[src/rtl/jtag_pkg.sv]
// Shared TAP definitions: state encoding, default opcodes and the
// 1149.1 next-state function used by the responder FSM.
package jtag_pkg;

    typedef enum logic [3:0] {
        TLR      = 4'd0,
        RTI      = 4'd1,
        SEL_DR   = 4'd2,
        CAP_DR   = 4'd3,
        SH_DR    = 4'd4,
        EX1_DR   = 4'd5,
        PAUSE_DR = 4'd6,
        EX2_DR   = 4'd7,
        UPD_DR   = 4'd8,
        SEL_IR   = 4'd9,
        CAP_IR   = 4'd10,
        SH_IR    = 4'd11,
        EX1_IR   = 4'd12,
        PAUSE_IR = 4'd13,
        EX2_IR   = 4'd14,
        UPD_IR   = 4'd15
    } tap_state_e;

    localparam logic [3:0] OP_IDCODE_DEF = 4'b0001;
    localparam logic [3:0] OP_USER_DEF   = 4'b1000;

    function automatic tap_state_e tap_next(
        input tap_state_e s,
        input logic       tms
    );
        tap_state_e n;
        unique case (s)
            TLR:      n = tms ? TLR      : RTI;
            RTI:      n = tms ? SEL_DR   : RTI;
            SEL_DR:   n = tms ? SEL_IR   : CAP_DR;
            CAP_DR:   n = tms ? EX1_DR   : SH_DR;
            SH_DR:    n = tms ? EX1_DR   : SH_DR;
            EX1_DR:   n = tms ? UPD_DR   : PAUSE_DR;
            PAUSE_DR: n = tms ? EX2_DR   : PAUSE_DR;
            EX2_DR:   n = tms ? UPD_DR   : SH_DR;
            UPD_DR:   n = tms ? SEL_DR   : RTI;
            SEL_IR:   n = tms ? TLR      : CAP_IR;
            CAP_IR:   n = tms ? EX1_IR   : SH_IR;
            SH_IR:    n = tms ? EX1_IR   : SH_IR;
            EX1_IR:   n = tms ? UPD_IR   : PAUSE_IR;
            PAUSE_IR: n = tms ? EX2_IR   : PAUSE_IR;
            EX2_IR:   n = tms ? UPD_IR   : SH_IR;
            UPD_IR:   n = tms ? SEL_DR   : RTI;
            default:  n = TLR;
        endcase
        return n;
    endfunction

endpackage

[src/rtl/jtag_pin_sync.sv]
// Brings tck/tms/tdi/trst_n into the clk domain and derives tck edge strobes.
// Ports: clk/rst in; raw pins in; tck_rise/tck_fall strobes, synced tms/tdi/trst_n out.
module jtag_pin_sync #(
    parameter int SYNC_STAGES = 2
) (
    input  logic clk,
    input  logic rst,
    input  logic tck,
    input  logic tms,
    input  logic tdi,
    input  logic trst_n,
    output logic tck_rise,
    output logic tck_fall,
    output logic tms_s,
    output logic tdi_s,
    output logic trst_n_s
);

    logic [SYNC_STAGES-1:0] tck_q;
    logic [SYNC_STAGES-1:0] tms_q;
    logic [SYNC_STAGES-1:0] tdi_q;
    logic [SYNC_STAGES-1:0] trst_q;
    logic                   tck_prev_q;

    // trst sync resets low so the TAP stays reset until the pin is seen high.
    always_ff @(posedge clk) begin
        if (rst) begin
            tck_q      <= '0;
            tms_q      <= '0;
            tdi_q      <= '0;
            trst_q     <= '0;
            tck_prev_q <= 1'b0;
        end else begin
            tck_q      <= {tck_q[SYNC_STAGES-2:0], tck};
            tms_q      <= {tms_q[SYNC_STAGES-2:0], tms};
            tdi_q      <= {tdi_q[SYNC_STAGES-2:0], tdi};
            trst_q     <= {trst_q[SYNC_STAGES-2:0], trst_n};
            tck_prev_q <= tck_q[SYNC_STAGES-1];
        end
    end

    assign tck_rise = tck_q[SYNC_STAGES-1] & ~tck_prev_q;
    assign tck_fall = ~tck_q[SYNC_STAGES-1] & tck_prev_q;
    assign tms_s    = tms_q[SYNC_STAGES-1];
    assign tdi_s    = tdi_q[SYNC_STAGES-1];
    assign trst_n_s = trst_q[SYNC_STAGES-1];

endmodule

[src/rtl/jtag_tap_responder.sv]
// Target-side 1149.1 TAP with IR, BYPASS, IDCODE and one USER register.
// Ports: clk/rst, JTAG pins in, tdo/tdo_oe/tap_state out, USER capture/parallel/update.
module jtag_tap_responder
    import jtag_pkg::*;
#(
    parameter int                IR_LEN      = 4,
    parameter logic [31:0]       IDCODE_VAL  = 32'h1BB1_0001,
    parameter int                USER_LEN    = 8,
    parameter int                SYNC_STAGES = 2,
    parameter logic [IR_LEN-1:0] OP_IDCODE   = IR_LEN'(OP_IDCODE_DEF),
    parameter logic [IR_LEN-1:0] OP_USER     = IR_LEN'(OP_USER_DEF)
) (
    input  logic                clk,
    input  logic                rst,
    input  logic                tck,
    input  logic                tms,
    input  logic                tdi,
    input  logic                trst_n,
    output logic                tdo,
    output logic                tdo_oe,
    output logic [3:0]          tap_state,
    input  logic [USER_LEN-1:0] user_capture,
    output logic [USER_LEN-1:0] user_dr,
    output logic                user_update
);

    logic tck_rise, tck_fall, tms_s, tdi_s, trst_n_s;

    jtag_pin_sync #(
        .SYNC_STAGES(SYNC_STAGES)
    ) u_sync (
        .clk      (clk),
        .rst      (rst),
        .tck      (tck),
        .tms      (tms),
        .tdi      (tdi),
        .trst_n   (trst_n),
        .tck_rise (tck_rise),
        .tck_fall (tck_fall),
        .tms_s    (tms_s),
        .tdi_s    (tdi_s),
        .trst_n_s (trst_n_s)
    );

    tap_state_e          state_q, state_d;
    logic [IR_LEN-1:0]   ir_q, ir_d;
    logic [IR_LEN-1:0]   ir_sh_q, ir_sh_d;
    logic                byp_q, byp_d;
    logic [31:0]         id_sh_q, id_sh_d;
    logic [USER_LEN-1:0] usr_sh_q, usr_sh_d;
    logic [USER_LEN-1:0] user_dr_q, user_dr_d;
    logic                upd_q, upd_d;
    logic                tdo_q, tdo_d;
    logic                oe_q, oe_d;

    logic sel_id, sel_usr, dr_lsb, in_ir;

    assign sel_id  = (ir_q == OP_IDCODE);
    assign sel_usr = (ir_q == OP_USER);
    assign in_ir   = (state_q >= SEL_IR);

    always_comb begin
        dr_lsb = byp_q;
        unique case (1'b1)
            sel_id:  dr_lsb = id_sh_q[0];
            sel_usr: dr_lsb = usr_sh_q[0];
            default: dr_lsb = byp_q;
        endcase
    end

    always_ff @(posedge clk) begin
        if (rst) begin
            state_q   <= TLR;
            ir_q      <= OP_IDCODE;
            ir_sh_q   <= '0;
            byp_q     <= 1'b0;
            id_sh_q   <= '0;
            usr_sh_q  <= '0;
            user_dr_q <= '0;
            upd_q     <= 1'b0;
            tdo_q     <= 1'b0;
            oe_q      <= 1'b0;
        end else begin
            state_q   <= state_d;
            ir_q      <= ir_d;
            ir_sh_q   <= ir_sh_d;
            byp_q     <= byp_d;
            id_sh_q   <= id_sh_d;
            usr_sh_q  <= usr_sh_d;
            user_dr_q <= user_dr_d;
            upd_q     <= upd_d;
            tdo_q     <= tdo_d;
            oe_q      <= oe_d;
        end
    end

    always_comb begin
        state_d   = state_q;
        ir_d      = ir_q;
        ir_sh_d   = ir_sh_q;
        byp_d     = byp_q;
        id_sh_d   = id_sh_q;
        usr_sh_d  = usr_sh_q;
        user_dr_d = user_dr_q;
        upd_d     = 1'b0;
        tdo_d     = tdo_q;
        oe_d      = oe_q;

        // Capture/shift act on the state being left at the rising edge.
        if (tck_rise) begin
            state_d = tap_next(state_q, tms_s);
            case (state_q)
                CAP_IR: ir_sh_d = IR_LEN'(2'b01);
                SH_IR:  ir_sh_d = {tdi_s, ir_sh_q[IR_LEN-1:1]};
                CAP_DR: begin
                    unique case (1'b1)
                        sel_id:  id_sh_d  = IDCODE_VAL;
                        sel_usr: usr_sh_d = user_capture;
                        default: byp_d    = 1'b0;
                    endcase
                end
                SH_DR: begin
                    unique case (1'b1)
                        sel_id:  id_sh_d = {tdi_s, id_sh_q[31:1]};
                        sel_usr: usr_sh_d = (usr_sh_q >> 1)
                                 | (USER_LEN'(tdi_s) << (USER_LEN - 1));
                        default: byp_d = tdi_s;
                    endcase
                end
                default: ;
            endcase
        end

        if (tck_fall) begin
            case (state_q)
                UPD_IR: ir_d = ir_sh_q;
                UPD_DR: begin
                    if (sel_usr) begin
                        user_dr_d = usr_sh_q;
                        upd_d     = 1'b1;
                    end
                end
                default: ;
            endcase
            tdo_d = in_ir ? ir_sh_q[0] : dr_lsb;
            oe_d  = (state_q == SH_IR) || (state_q == SH_DR);
        end

        if (state_q == TLR) begin
            ir_d = OP_IDCODE;
        end

        // TAP reset overrides any coincident edge; user_dr survives it.
        if (!trst_n_s) begin
            state_d  = TLR;
            ir_d     = OP_IDCODE;
            ir_sh_d  = '0;
            byp_d    = 1'b0;
            id_sh_d  = '0;
            usr_sh_d = '0;
            upd_d    = 1'b0;
            tdo_d    = 1'b0;
            oe_d     = 1'b0;
        end
    end

    assign tdo         = tdo_q;
    assign tdo_oe      = oe_q;
    assign tap_state   = state_q;
    assign user_dr     = user_dr_q;
    assign user_update = upd_q;

endmodule

[config.mk]
export PLATFORM = asap7
export DESIGN_NAME = jtag_tap_responder
export DESIGN_NICKNAME = d
export VERILOG_FILES = /design/src/rtl/jtag_pkg.sv /design/src/rtl/jtag_pin_sync.sv /design/src/rtl/jtag_tap_responder.sv
export SDC_FILE = /design/constraint.sdc
export NUM_CORES = 1
export LEC_CHECK = 0
export BUFFER_PORTS_ARGS = -buffer_cell BUFx2_ASAP7_75t_R
export CAP_MARGIN = 40
export CORE_ASPECT_RATIO = 1.2
export CORE_MARGIN = 0.5
export CORE_UTILIZATION = 45
export CORNER = TC
export CTS_CLUSTER_DIAMETER = 15
export DETAILED_ROUTE_END_ITERATION = 7
export GPL_TIMING_DRIVEN = 1
export SYNTH_ARGS = -nofsm -noshare
export SYNTH_HDL_FRONTEND = slang
export SYNTH_HIERARCHICAL = 1
export SYNTH_MINIMUM_KEEP_SIZE = 0
export SYNTH_SLANG_ARGS = --single-unit
[constraint.sdc]
# times in ps, capacitances in fF
create_clock -name clk -period 670 [get_ports clk]
set_input_delay 100.5 -clock clk [delete_from_list [all_inputs] [get_ports clk]]
set_output_delay 100.5 -clock clk [all_outputs]
set_load 1 [all_outputs]
; Yosys cells after proc, flatten, opt, wreduce, memory -nomap -nowiden
; Cells that the tools add are included.
[op_classes]
magnitude_cmp = 1
n_eq_ne = 23
mux = 26
bitwise = 8
n_reduce_logical = 17
[ops]
columns = cell, n
row1 = $mux W32, 2
row2 = $pmux W32 S2, 1
row3 = $pmux W4 S12, 1
row4 = $eq A4 B4 Y1 const B, 9
row5 = $eq A4 B3 Y1 const B, 4
row6 = $mux W4, 4
row7 = $mux W8, 2
row8 = $pmux W8 S2, 1
row9 = $ne A2 B2 Y1 const B, 6
row10 = $reduce_and A4 Y1, 3
row11 = $eq A4 B1 Y1 const B, 2
row12 = $eq A4 B2 Y1 const B, 2
row13 = $or A7 B8 Y8, 1
row14 = $pmux W4 S2, 1
row15 = $reduce_or A2 Y1, 4
row16 = $mux W1, 7
row17 = $mux W2, 3
row18 = $mux W3, 2
row19 = $reduce_or A3 Y1, 2
row20 = $not A1 Y1, 5
row21 = $ge A4 B4 Y1 const B, 1
row22 = $logic_not A4 Y1, 1
row23 = $pmux W1 S2, 2
row24 = $reduce_and A2 Y1, 2
row25 = other kinds (5), 7
[word_totals]
reg_bits = 73
inputBits = 14
out_inout_bits = 15
elab_cells = 90

; Longest topological paths before layout
[logic_depth]
word_depth = 4
depth_mapped = 9
ltp_nobuf = 7

; Cells and area by module
; The synthesis kept the hierarchy.
[by_module_without_submodules]
columns = mod, instances, cells_each, area_per_inst_um2, seq_area_each_um2
row1 = jtag_tap_responder, 1, 357, 46.146, 18.662
row2 = jtag_pin_sync, 1, 26, 4.374, 2.624

; Worst setup path after synthesis
; No wires, ideal clock.
[synth_path]
path_type = register to register
from = register u_sync.tck_q[1]
to = register usr_sh_q[6]
setup_time_ps = 20.1
t_arrival_ps = 252.4
t_required_ps = 649.9
path_slack_ps = 397.5
path_stages_with_launch = 9
path_buffers = 2
synth_period_minus_slack_ps = 272.5
cell_sequence = DFFHQNx1 -> NOR2x1 -> NAND2x1 -> OR4x1 -> AO21x1 -> BUFx3 -> BUFx3 -> NAND2x1 -> OA211x2
[synth_between]
elab_chain_len = 2
[synth_rtl]
columns = item, line_no
row1 = start: declaration, jtag_pin_sync.sv:19  ; logic [SYNC_STAGES-1:0] tck_q;
row2 = start signal: assignment, jtag_pin_sync.sv:34  ; tck_q <= {tck_q[SYNC_STAGES-2:0], tck};
row3 = $and A1 B1 Y1, jtag_pin_sync.sv:42  ; assign tck_rise = tck_q[SYNC_STAGES-1] & ~tck_prev_q;
row4 = net tck_rise, jtag_tap_responder.sv:27  ; logic tck_rise, tck_fall, tms_s, tdi_s, trst_n_s;
row5 = $reduce_and A4 Y1 (no source line), --
row6 = end signal: assignment, jtag_tap_responder.sv:89  ; usr_sh_q <= usr_sh_d;
row7 = end: declaration, jtag_tap_responder.sv:50  ; logic [USER_LEN-1:0] usr_sh_q, usr_sh_d;
; The timed path passes the listed nets, and every way through them passes these cells.
; A chain may end at the register's enable or synchronous reset.

; Final worst setup path
[layout_path]
from = register state_q[3] (netlist: tap_state[3])
to = register id_sh_q[31]
[layout_between]
elab_chain_len = 3
word_cells_on_any_way = 7
cone_classes = 4 x eq/ne / 1 x mux / 2 x reduce/logical
[layout_rtl]
columns = item, line_no
row1 = start: declaration, jtag_tap_responder.sv:45  ; tap_state_e state_q, state_d;
row2 = start signal: assignment, jtag_tap_responder.sv:84  ; state_q <= state_d;
row3 = $eq A4 B2 Y1 or $eq A4 B3 Y1 (tied branches), jtag_tap_responder.sv:112  ; case (state_q)
row4 = $ne A2 B2 Y1 (no source line) or $reduce_bool A2 Y1 (tied branches), --
row5 = $reduce_and A4 Y1 (no source line), --
row6 = end signal: assignment, jtag_tap_responder.sv:88  ; id_sh_q <= id_sh_d;
row7 = end: declaration, jtag_tap_responder.sv:49  ; logic [31:0] id_sh_q, id_sh_d;
; Several ways; a longest one is shown, not always the timed one.

==> results.yml <==
grt:
  grt_max_degree: 41
  overflow: 0
  grt_usage_pct: 7.808
  grt_pass1_vias: 3138
  grt_pass1_wl_microns: 1359
die:
  fp.dieW_microns: 10.67
  row_count: 42
  die_y_microns: 12.61
  core_sq_um: 109.0
  start_util_pct: 46.35
  io_pins: 29
  die-area_sq_um: 134.5
route:
  route.top_layer_used: "M5"
  wirelength_microns: 827
  drt-m2-wl_microns: 328
  wl_m3_microns: 428
  dr.first_iter.drc_count: 168
  dr.pass1.iters: 4
  viasPerCell: 6.773
  m4WireLength_microns: 54
  route.vias.total: 3258
  route.detailed.drc: 0
  routedWlPerCell_microns: 1.719
  ant_nets: 0
clock_network:
  cts_sinks: 73
  cts_resized: 0
  postCtsHoldBufs: 0
  cts_tree: "done"
  h-tree-depth: 3
  cts_buffer_depth: 2
  clkTransAtPathRegs_ps: 24
  clock_tree.root_cell: "BUFx4"
  cts_buffers: 9
  postCtsSetupBuffers: 0
  clk_latency_ps: 64
synth:
  synth.cell_area_sq_um: 50.52
  yosys_register_bits: 73
  synth_cells: 383
  synthArstFlopShare_pct: 0
  ys.warnings.count: 33
  ys.flop_type: "DFFHQNx1"
  synth.yosys.seq_area_share_pct: 42.14
  syn_nets: 397
  synth.distinct_cells: 31
  avgSynthCellArea_sq_um: 0.1319
run_status:
  status: "complete, no violations"
worst_hold_path:
  hp-class: "flip-flop to flip-flop"
finish:
  area_delta_synth_final_pct: 7.561
  fill_cells: 587
  fin_nets: 407
  diodes: 0
  layout.area.seq_sq_um: 21.29
  drive_gt1_share_pct: 26.95
  multiInputGateArea_sq_um: 24.38
timing:
  slew_viol_final: 0
  relSlewSlack_pct: 22.30
  fin_crit_sh_pct: 59.35
  hold_violations: 0
  fmaxAchievable_ghz: 2.515
  min_period_ps: 397.7
  final-setup-viol-count: 0
  finalClockSkew_ps: 4.278
  tns_ps: 0
  rsz0062_at_grt: "no"
  tightestPinTransition_ps: 248.6
  worst_slack_ps: 272.3
placed_design:
  placement.io_buffers: 28
  dp_hpwl_microns: 532.5
  gp_congestion: 0.5156
  dp_slack_ps: 216.3
setup_path:
  crit_type: "flip-flop to flip-flop"
  path_buf_inv: 0
  cp_top_family: "simple AND/OR/NAND/NOR gates"
  critPathMaxFanout: 33
  critPathLaunchType: "flip-flop"
  cp_slowest_cell: "AND3x1"
  crit_path_cell_trace: "AND2x2, AND3x1, AND2x2, AND4x1, AO21x1"
  worstPathRequired_ps: 721
  cp.arrival_ps: 449
  crit_top_cell: "AND2x2"
  max_stage_delay_ps: 115
  end_kind: "flip-flop"
job:
  max_cap_viol_count: 0
power:
  power_leakage_nw: 48.78
  ir_drop_v: 0.001689
  p_per_area_nw_per_um2: 4377
  total_power_uw: 237.8
[layout by cell type, fill, tap and decap left out, drive strengths merged, types with 2 or more instances in the layout]
cell type   n
AND2       15
AND3       11
AND4       32
AND5        2
AO21       41
AO221       2
AOI21       7
AOI211     12
BUF        44
DFFHQN     73
INV        41
NAND2      25
NOR2       35
OA21       11
OA211      24
OR2         2
OR3         8
OR4         5
XNOR2       3
[state kept, by name (all words and copies together), names as in the netlist, 2 cells and up]
signal / flops
tap_state: 4
u_sync/trst_q: 2
u_sync/tdi_q: 2
u_sync/tms_q: 2
usr_sh_q: 8
ir_q: 4
id_sh_q: 32
u_sync/tck_q: 2
ir_sh_q: 4
user_dr: 8
[path summary, 6_finish.rpt]
check / from / slack (ps) / cells past startpoint / to
min: u_sync/tck_q[0] / 45 / 1 / u_sync/tck_q[1]
min reg2reg: u_sync/tck_q[0] / 45 / 1 / u_sync/tck_q[1]
max: tap_state[3] / 272 / 5 / id_sh_q[31]
max reg2reg: tap_state[3] / 272 / 5 / id_sh_q[31]
[cells in the mapped netlist (3+ instances only)]
master	number	area [sq um]
DFFHQNx1	73	21.29
AND2x2	11	0.9623
AOI211x1	12	2.100
NOR2x1	35	3.062
BUFx2	19	1.385
BUFx3	9	0.7873
OR3x1	8	0.6998
AND4x1	32	3.266
NAND2x1	24	2.100
OA211x2	24	2.799
AND2x4	4	0.5832
OA21x2	11	1.123
OR4x1	5	0.5103
AND3x1	11	0.9623
INVx2	3	0.1750
AOI21x1	7	0.8165
AO21x1	41	3.587
XNOR2x2	3	0.4811
INVx1	34	1.487
[final cells by class]
type | count | area share [%]
Clock buffer | 13 | 3.461
Clock inverter | 2 | 0.3220
Inverter | 39 | 3.434
Multi-Input combinational cell | 239 | 44.86
Sequential cell | 73 | 39.17
Tap cell | 84 | 4.508
Timing Repair Buffer | 31 | 4.239
[cell families after synthesis]
group / after synthesis / share of synthesized area, %
simple gates: 136 / 25.37
compound gates: 100 / 21.93
flops: 73 / 42.14
buf+inv: 71 / 9.610
xor+xnor: 3 / 0.9524
[report_power, final]
group          switching (mW)  leakage [nW]  total, mW  internal, mW
Clock                  0.0458          2.75      0.101        0.0556
Combinational         0.00387          30.0    0.00736       0.00346
Sequential           0.000409          16.0      0.129         0.129
[through the flow]
| stage | std cells | area (sq um) | hold slack, ps | utilization (%) |
|---|---|---|---|---|
| 4_1_cts | 481 | 54.34 | 45.34 | 49.85 |
| 3_3_place_gp | 466 | 52.28 | 49.09 | 47.97 |
| 6_report | 481 | 54.34 | 44.94 | 49.85 |
| 5_1_grt | 481 | 54.34 | 46.83 | 49.85 |
| 3_5_place_dp | 466 | 52.28 | 49.32 | 47.97 |
| 2_1_floorplan | 383 | 50.52 | 48.01 | - |
[per-layer routing]
metal	global-route usage [%]	up-vias
M1	-	1345
M2	16.64	1757
M3	16.03	131
M4	3.092	25
M5	2.242	0
M6	0	0
M7	0	-
Note: power is estimated with default switching activity, not from simulation.
